**config.mk**
```make
export PLATFORM = asap7
export DESIGN_NAME = sipo_frame_receiver
export DESIGN_NICKNAME = d
export VERILOG_FILES = /design/src/rtl/sipo_pkg.sv /design/src/rtl/sipo_shreg.sv /design/src/rtl/sipo_frame_receiver.sv
export SDC_FILE = /design/constraint.sdc
export NUM_CORES = 1
export LEC_CHECK = 0
export BUFFER_PORTS_ARGS = -buffer_cell BUFx3_ASAP7_75t_R
export CAP_MARGIN = 20
export CORE_MARGIN = 0.75
export CORE_UTILIZATION = 25
export CORNER = WC
export CTS_BUF_LIST = BUFx2_ASAP7_75t_R BUFx4_ASAP7_75t_R BUFx8_ASAP7_75t_R
export CTS_CLUSTER_SIZE = 24
export DETAILED_ROUTE_END_ITERATION = 10
export PLACE_DENSITY_LB_ADDON = 0.3
export SLEW_MARGIN = 20
export SYNTH_ARGS = -nofsm -noshare
export SYNTH_HDL_FRONTEND = slang
export SYNTH_SLANG_ARGS = --single-unit
```
**constraint.sdc**
```tcl
# times in ps, capacitances in fF
create_clock -name clk -period 640 [get_ports clk]
set_input_delay 64 -clock clk [delete_from_list [all_inputs] [get_ports clk]]
set_output_delay 64 -clock clk [all_outputs]
set_load 5 [all_outputs]
```
**src/rtl/sipo_pkg.sv**
```systemverilog
// Shared types and constants for the serial-in frame receiver.
package sipo_pkg;

  // Receiver FSM states
  typedef enum logic [1:0] {
    IDLE   = 2'd0,
    DATA   = 2'd1,
    PARITY = 2'd2
  } state_t;

  localparam int DATA_W_DEFAULT = 8;

  // Line cycles per frame: start bit, payload, optional parity bit
  function automatic int FRAME_LEN(input int data_w, input int parity_en);
    return 1 + data_w + parity_en;
  endfunction

endpackage

```
**src/rtl/sipo_shreg.sv**
```systemverilog
// Payload shift register; shift direction chosen so that the first bit on
// the line lands in dout[DATA_W-1] (MSB_FIRST=1) or dout[0] (MSB_FIRST=0).
module sipo_shreg #(
  parameter int DATA_W    = 8,
  parameter int MSB_FIRST = 1
) (
  input  logic              clk,
  input  logic              reset,
  input  logic              clear,
  input  logic              shift_en,
  input  logic              sin,
  output logic [DATA_W-1:0] q,
  output logic [DATA_W-1:0] q_shift
);

  // q_shift is the value q would take if sin were shifted in this cycle;
  // the top uses it to deliver a frame whose final bit is the one being sampled.
  generate
    if (DATA_W == 1) begin : g_single
      assign q_shift = sin;
    end else if (MSB_FIRST != 0) begin : g_msb
      assign q_shift = {q[DATA_W-2:0], sin};
    end else begin : g_lsb
      assign q_shift = {sin, q[DATA_W-1:1]};
    end
  endgenerate

  // Register update: reset and clear dominate shifting
  always_ff @(posedge clk) begin
    if (reset) begin
      q <= '0;
    end else if (clear) begin
      q <= '0;
    end else if (shift_en) begin
      q <= q_shift;
    end
  end

endmodule

```
**src/rtl/sipo_frame_receiver.sv**
```systemverilog
// Serial frame receiver: start bit, DATA_W payload bits, optional even parity.
// Completed frames are presented on dout with a valid/ready handshake.
//
//   state  | meaning
//   IDLE   | waiting for a start bit (sin=1)
//   DATA   | sampling payload bits, bit_cnt counts bits taken so far
//   PARITY | sampling the parity bit; this edge delivers the frame
module sipo_frame_receiver
  import sipo_pkg::*;
#(
  parameter int DATA_W    = DATA_W_DEFAULT,
  parameter int MSB_FIRST = 1,
  parameter int PARITY_EN = 1
) (
  input  logic              clk,
  input  logic              reset,
  input  logic              sin,
  output logic [DATA_W-1:0] dout,
  output logic              dvalid,
  input  logic              dready,
  output logic              parity_err,
  output logic              overrun,
  output logic              busy
);

  localparam int CNT_W = (DATA_W > 1) ? $clog2(DATA_W) : 1;

  state_t             state, state_nxt;
  logic [CNT_W-1:0]   bit_cnt;
  logic               parity_acc;
  logic               shift_en;
  logic               sh_clear;
  logic               deliver;
  logic               last_bit;
  logic [DATA_W-1:0]  sh_q;
  logic [DATA_W-1:0]  sh_shift;
  logic [DATA_W-1:0]  word_nxt;
  logic               perr_nxt;

  sipo_shreg #(
    .DATA_W    (DATA_W),
    .MSB_FIRST (MSB_FIRST)
  ) u_shreg (
    .clk      (clk),
    .reset    (reset),
    .clear    (sh_clear),
    .shift_en (shift_en),
    .sin      (sin),
    .q        (sh_q),
    .q_shift  (sh_shift)
  );

  assign last_bit = (bit_cnt == CNT_W'(DATA_W - 1));
  assign busy     = (state != IDLE);

  // State register
  always_ff @(posedge clk) begin
    if (reset) begin
      state <= IDLE;
    end else begin
      state <= state_nxt;
    end
  end

  // Next-state and per-cycle control strobes
  always_comb begin
    state_nxt = state;
    shift_en  = 1'b0;
    sh_clear  = 1'b0;
    deliver   = 1'b0;
    case (state)
      IDLE: begin
        if (sin) begin
          state_nxt = DATA;
          sh_clear  = 1'b1;
        end
      end
      DATA: begin
        shift_en = 1'b1;
        if (last_bit) begin
          if (PARITY_EN != 0) begin
            state_nxt = PARITY;
          end else begin
            state_nxt = IDLE;
            deliver   = 1'b1;
          end
        end
      end
      PARITY: begin
        deliver   = 1'b1;
        state_nxt = IDLE;
      end
      default: begin
        state_nxt = IDLE;
      end
    endcase
  end

  // Payload bit counter, restarted by each start bit
  always_ff @(posedge clk) begin
    if (reset) begin
      bit_cnt <= '0;
    end else if (state == IDLE && sin) begin
      bit_cnt <= '0;
    end else if (shift_en) begin
      bit_cnt <= bit_cnt + 1'b1;
    end
  end

  // Running XOR of payload bits; the parity bit is folded in at delivery
  always_ff @(posedge clk) begin
    if (reset) begin
      parity_acc <= 1'b0;
    end else if (state == IDLE && sin) begin
      parity_acc <= 1'b0;
    end else if (shift_en) begin
      parity_acc <= parity_acc ^ sin;
    end
  end

  // Without parity the last payload bit is still on sin at delivery,
  // so take the post-shift view of the register in that case.
  assign word_nxt = (state == PARITY) ? sh_q : sh_shift;
  assign perr_nxt = (PARITY_EN != 0) ? (parity_acc ^ sin) : 1'b0;

  // Output register, handshake and overrun detection
  always_ff @(posedge clk) begin
    if (reset) begin
      dout       <= '0;
      parity_err <= 1'b0;
      dvalid     <= 1'b0;
      overrun    <= 1'b0;
    end else if (deliver) begin
      if (!dvalid || dready) begin
        dout       <= word_nxt;
        parity_err <= perr_nxt;
        dvalid     <= 1'b1;
        overrun    <= 1'b0;
      end else begin
        overrun    <= 1'b1;
      end
    end else begin
      overrun <= 1'b0;
      if (dvalid && dready) begin
        dvalid <= 1'b0;
      end
    end
  end

endmodule

```
==> results.md, run 1 <==
- Main area contributors after synthesis: DFFHQNx1 41%, AOI211x1 16%, AND3x1 6.0%
- Yosys cell types: 29
- Clock Pin Slew Worst Setup and Hold Paths: between 60 and 70 ps
- Clk Latency, worst-skew pair: ~73 ps
- Crit-path cells: AND2x4 > INVx1 > BUFx3
- Hold depth: 2
- DR iter-0 viols: 20
- Worst reg2reg path depth: 3
- Flops & latches, synth: 25
- Arr. time, crit path: 378 ps
- Ys async rst share: 0%
- P per Cell Area: 3020 mW/mm^2
- CTS Buf Count: 3
- Startpoint Class: flop
- Die span in x: between 9 and 10 um
- Fmax: about 2300 MHz
- WL per Instance: between 1 and 1.5 um
- Largest fanout on the critical path: 18
- Worst EP required: around 580 ps
- Synth warn: 1
- Area Overhead vs Synth: 12.2%
- Port Buf Inserts: 15
- Peak VDD IR: 0.000994 V
- Top-area cell type share of the netlist area: 41.4%
- Wl on M2: 122 um
- Pre-antenna DRT Iters: 2
- Root buf cell: BUFx2
- Cts hold-fix bufs: 0
- Average size of a mapped cell: ~0.15 um^2
- First-pass GRT wire length: approximately 470 um
- Via count: roughly 1100
- Nets@finish: 133
- Slowest CP cell: DFFHQNx1
- Most common library cells after synthesis: 25 x DFFHQNx1, 18 x INVx1, 16 x AOI211x1, 12 x AND3x1, 9 x AND4x1
- Synth Cell Area: roughly 18 um^2
- Routed wl M4: approximately 16 um
- Hold WC Path Type: in2reg
- Setup TNS: 0 ps
- Die area: slightly below 100 um^2
- Top-level I/O count: 16
- Setup-failing EPs final: 0
- Synth Flop Type: DFFHQNx1
- Clock sinks: 25
- H-tree depth reported by CTS: 1
- Row Count: 30
- Sequential element share of the synthesized area: slightly above 40%
- Max cap viols: 0
- Postcts setup bufs: 0
- Dpl hpwl: about 210 um
- Cells after Synth: 118
- Pin slew with the least headroom to its limit: 239 ps
- Final Skew: about 7.1 ps
- CTS tree: done
- Clock buffer depth: 2
- Max_slew headroom: between 20% and 30%
- Final min period: 442 ps
- RSZ-0062 raised after global routing: no
- Wire length on M3: approximately 130 um
- Static leakage: 227 nW
- Total GRT Usage: 3.73%
- Initial core utilization: around 26%
- Grt ovf: 0
- Core Area: approximately 68 um^2
- Post-Synthesis Net Count: 122
- Final worst path period share: between 60% and 70%
- # DRC: 0
- Share of cells above drive strength 1: between 20 and 30%
- CP Class: reg2out
- Die Y: 9.90 um
- Largest stage delay on the critical path: 190 ps
- Vias per cell: roughly 5.6
- WL final: about 280 um
- Final hold violations: 0
- Tot Pwr: just under 0.06 mW
- Vias in the first global route: ~1100
- Ant. Diodes: 0
- Antenna-violating nets left: 0
- Post-CTS sizing: 0
- Biggest area consumer among synthesized cells: DFFHQNx1
- Count leader, synth: DFFHQNx1
- Gp weighted congestion: just under 0.6
- CP Capture Type: output pin
- Largest net degree at the start of global routing: 19
- Max Slew Vio Count: 0
- Status: complete, no violations
[worst max-delay path: cells and delay by family, from the launching register on]
kind | cells | cell delay, ps
buffers and inverters | 2 | 49
flip-flops | 1 | 190
AND/OR/NAND/NOR | 1 | 66
[cells by family (layout without fill, tap and decap cells)]
group / after synthesis / after routing / synth area share [%]
buf+inv: 32 / 42 / 13.6
flops: 25 / 25 / 41.4
compound gates: 26 / 26 / 24.0
xor+xnor: 1 / 1 / 0.910
simple gates: 34 / 34 / 20.1
[power breakdown]
part,total [mW],switching (mW),leakage [nW],internal (mW)
registers,0.0389,0.00149,64.6,0.0374
logic,0.00600,0.00320,159,0.00264
clock network,0.0147,0.0106,3.54,0.00415
total,0.0597,0.0153,227,0.0442
[placed cells by master (no fill, tap or decap)]
master / count
INVx2: 2
AND4x1: 9
NAND3x2: 1
OR3x1: 1
NAND2x2: 1
AO31x2: 3
OR2x2: 1
XOR2x2: 1
AND5x1: 1
OAI21x1: 1
INVx4: 1
AND2x4: 1
AO21x1: 2
AND3x1: 12
BUFx4f: 1
OA211x2: 1
OR4x1: 4
AOI211x1: 16
INVx1: 18
INVx3: 1
DFFHQNx1: 25
BUFx3: 16
OA21x2: 2
AOI21x1: 1
NOR2x1: 2
OR5x1: 1
BUFx2: 3
[layer usage]
layer	part of all wire (%)	GRT usage, %	vias to the layer above
M6	0	0	0
M1	-	-	432
M7	0	0	-
M3	48	7.38	40
M4	5.7	1.32	5
M2	44	8.31	578
M5	2.5	1.12	0
[cell type report]
class | instances | area [um^2]
inverter | 21 | 1.01
tap | 60 | 1.75
clock buffer | 3 | 0.219
fill | 314 | 48.0
timing repair buffer | 17 | 1.52
clock inverter | 1 | 0.0583
multi-input combinational | 61 | 7.93
sequential | 25 | 7.29
[registers in the layout, indices dropped and copies added (netlist names)]
register / flops
dvalid: 1
parity_err: 1
bit_cnt: 3
parity_acc: 1
u_shreg.q: 8
dout: 8
state: 2
overrun: 1
[final timing paths]
check,start,endpoint,slack [ps]
worst max-delay path,state[0]$_SDFFE_PP0P_,busy,198
worst max register to register,state[0]$_SDFFE_PP0P_,u_shreg.q[0]$_SDFFE_PP0P_,250
worst min register to register,dout[7]$_SDFFE_PP0P_,dout[7]$_SDFFE_PP0P_,84
worst min-delay path,reset,parity_err$_SDFFE_PP0P_,21
[per-stage QoR]
| stage | instances | setup WS (ps) | hold slack, ps | cell area [um^2] | utilization, % |
|---|---|---|---|---|---|
| after floorplan | 118 | 361 | 77.0 | 17.6 | - |
| after global placement | 182 | 260 | 86.1 | 19.3 | 28.5 |
| after detailed placement | 182 | 249 | 86.4 | 19.3 | 28.5 |
| after CTS | 186 | 198 | 18.8 | 19.6 | 28.9 |
| after global routing | 188 | 186 | 19.0 | 19.8 | 29.2 |
| final | 188 | 198 | 20.6 | 19.8 | 29.2 |
(Power assumes the default switching activity.)
==> run 2, diff against run 1 <==
--- a/config.mk
+++ b/config.mk
@@ -5,6 +5,7 @@
 export SDC_FILE = /design/constraint.sdc
 export NUM_CORES = 1
 export LEC_CHECK = 0
+export ABC_AREA = 1
 export BUFFER_PORTS_ARGS = -buffer_cell BUFx3_ASAP7_75t_R
 export CAP_MARGIN = 20
 export CORE_MARGIN = 0.75
==> constraint.sdc (replaced) <==
# times in ps, capacitances in fF
create_clock -name clk -period 385 [get_ports clk]
set_input_delay 38.5 -clock clk [delete_from_list [all_inputs] [get_ports clk]]
set_output_delay 38.5 -clock clk [all_outputs]
set_load 5 [all_outputs]
==> results.md, run 2 <==
- Status: complete, no violations
- Sw Share: a little over a quarter
- Setup-failing EPs final: 0
- Xor/xnor cell area share of the yosys netlist: between 1.5 and 2%
- Routed wl M4: roughly 17 um
- CP Capture Type: flop
- Antenna-violating nets left: 0
- Register area: between 7 and 8 um^2
- Final worst path period share: between 90 and 100%
- Multi-input gate area: 8.34 um^2
- Grt ovf: 0
- Biggest area consumer among synthesized cells: DFFHQNx1
- Fmax: 2820 MHz
- Max Slew Vio Count: 0
- Root buf cell: BUFx2
- Reg power frac: a little under two thirds
- Flops & latches, synth: 25
- Area Overhead vs Synth: 19.4%
- Final hold violations: 0
- Count leader, synth: DFFHQNx1
- Arr. time, crit path: 431 ps
- Final Skew: roughly 7.8 ps
- P_int: between 0.07 and 0.08 mW
- Simple-Gate Fraction of Synth Area: roughly 24%
- Synth Flop Type: DFFHQNx1
- WL final: around 260 um
- Most frequent cells in the layout: 25 x DFFHQNx1, 15 x INVx1, 15 x BUFx3, 14 x AOI21x1
- H-tree depth reported by CTS: 1
- Top-level I/O count: 16
- Total GRT Usage: under 10%
- Vias in the first global route: about 1000
- Fillers: 337
- Postcts setup bufs: 0
- CTS tree: done
- Final min period: 355 ps
- Wire length on M3: 123 um
- CP Class: reg2reg
- Pre-antenna DRT Iters: 4
- Sw power: between 0.02 and 0.03 mW
- Clock sinks: 25
- Post-CTS sizing: 0
- Clock power share: roughly 27%
- Die Y: 9.79 um
- Setup TNS: 0 ps
- RR Startpoint: state[0]$_SDFFE_PP0P_
- Synthesized-area fraction occupied by adder cells: 0%
- Area after DPL: roughly 20 um^2
- Cells after Synth: 128
- Dpl hpwl: about 200 um
- Gate power share: 9.8%
- Cts hold-fix bufs: 5
- Vias per cell: ~5.0
- Port Buf Inserts: 15
- Ant. Diodes: 0
- Clock buffer depth: 2
- Via count: about 1000
- Synth Cell Area: between 15 and 20 um^2
- Most common library cells after synthesis: 25 x DFFHQNx1, 15 x INVx1, 14 x AOI21x1, 11 x AO21x1, 10 x OAI21x1
- Main combinational cell family by area after synthesis: simple AND/OR/NAND/NOR gates
- Beginning of the worst hold path: reset
- Clock Pin Slew Worst Setup and Hold Paths: 67 ps
- Hold WC Path Type: in2reg
- Main area contributors after synthesis: DFFHQNx1 42%, AOI21x1 9.5%, OAI21x1 6.8%
- Final instance area: approximately 20 um^2
- Compound-Gate Fraction of Synth Area: approximately 23%
- Peak VDD IR: between 0.001 and 0.0015 V
- Gp weighted congestion: roughly 0.50
- Row Count: 30
- Top-area cell type share of the netlist area: 42.5%
- Max cap viols: 0
- Setup crit start: state[0]$_SDFFE_PP0P_
- Wl on M2: ~110 um
- First-pass GRT wire length: 481 um
- Die span in x: 9.79 um
- Synth warn: 1
- Post-Synthesis Net Count: 132
- Top sig layer: M5
- Ys async rst share: 0%
- Share of cells above drive strength 1: a little over a quarter
- DR iter-0 viols: 14
- Worst EP required: approximately 460 ps
- Regs by FF count: dout (8), u_shreg.q (8), bit_cnt (3)
- Average size of a mapped cell: roughly 0.13 um^2
- WL per Instance: roughly 1.2 um
- Startpoint Class: flop
- Initial core utilization: 25.6%
- Yosys cell types: 22
- Pin slew with the least headroom to its limit: 235 ps
- Worst hold slack: about 12 ps
- # DRC: 0
- Largest fanout on the critical path: 12
- Core Area: between 60 and 70 um^2
- Commonest non-fill, non-tap cell in the layout: DFFHQNx1
- Nets@finish: 155
- Largest net degree at the start of global routing: 16
- Max_slew headroom: 26.7%
- Clk Latency, worst-skew pair: between 70 and 80 ps
- P per Cell Area: 4790 mW/mm^2
- Sequential element share of the synthesized area: between 40% and 50%
- RSZ-0062 raised after global routing: no
- Die area: 95.7 um^2
- CTS Buf Count: 3
- Static leakage: about 260 nW
## run 2: worst paths after layout
check | to | slack (ps) | cells past startpoint
hold / removal | state[0]$_SDFFE_PP0P_ | 12 | 4
setup / recovery | bit_cnt[2]$_SDFFE_PP0P_ | 30 | 3
setup reg to reg | bit_cnt[2]$_SDFFE_PP0P_ | 30 | 3
hold reg to reg | u_shreg.q[3]$_SDFFE_PP0P_ | 96 | 2
## run 2: area by class of cell
type	count	share of cell area, %
well taps	60	8.54
clock buffers	3	1.07
flip-flops and latches	25	35.6
multi-input cells	80	40.7
repair buffers	23	9.25
inverters	18	4.41
clock inverters	1	0.427
## run 2: critical path, stage by stage (launching register included)
cell      delay, ps
DFFHQNx1        151
NAND2x2          29
OAI21x1         115
NOR3x1           60
## run 2: per-stage QoR
stage / util (%) / power, mW / cells / setup WS, ps
after global placement: 29.6 / 0.0737 / 201 / 45.6
after floorplan: - / 0.0732 / 128 / 79.5
after global routing: 30.6 / 0.102 / 210 / 18.4
after CTS: 30.6 / 0.0993 / 210 / 29.6
after detailed placement: 29.6 / 0.0739 / 201 / 33.2
final: 30.6 / 0.0981 / 210 / 30.4
## run 2: logic make-up after synthesis
kind of cell,Yosys count
AOI/OAI and AO/OA,36
xor gates and xnor gates,2
buffers and inverters,23
DFF,25
and+or+nand+nor,42
## run 2: layer usage
layer	vias up	global-route usage (%)
M6	0	0
M4	12	1.64
M1	458	-
M5	0	1.01
M7	-	0
M2	542	8.54
M3	33	7.33
## run 2: power groups by stage
stage / registers, mW / logic [mW] / clock network, mW
5_1_grt: 0.0623 / 0.0102 / 0.0290
2_1_floorplan: 0.0643 / 0.00892 / 0
6_report: 0.0622 / 0.00964 / 0.0263
3_5_place_dp: 0.0648 / 0.00917 / 0
3_3_place_gp: 0.0647 / 0.00902 / 0
4_1_cts: 0.0622 / 0.00973 / 0.0273
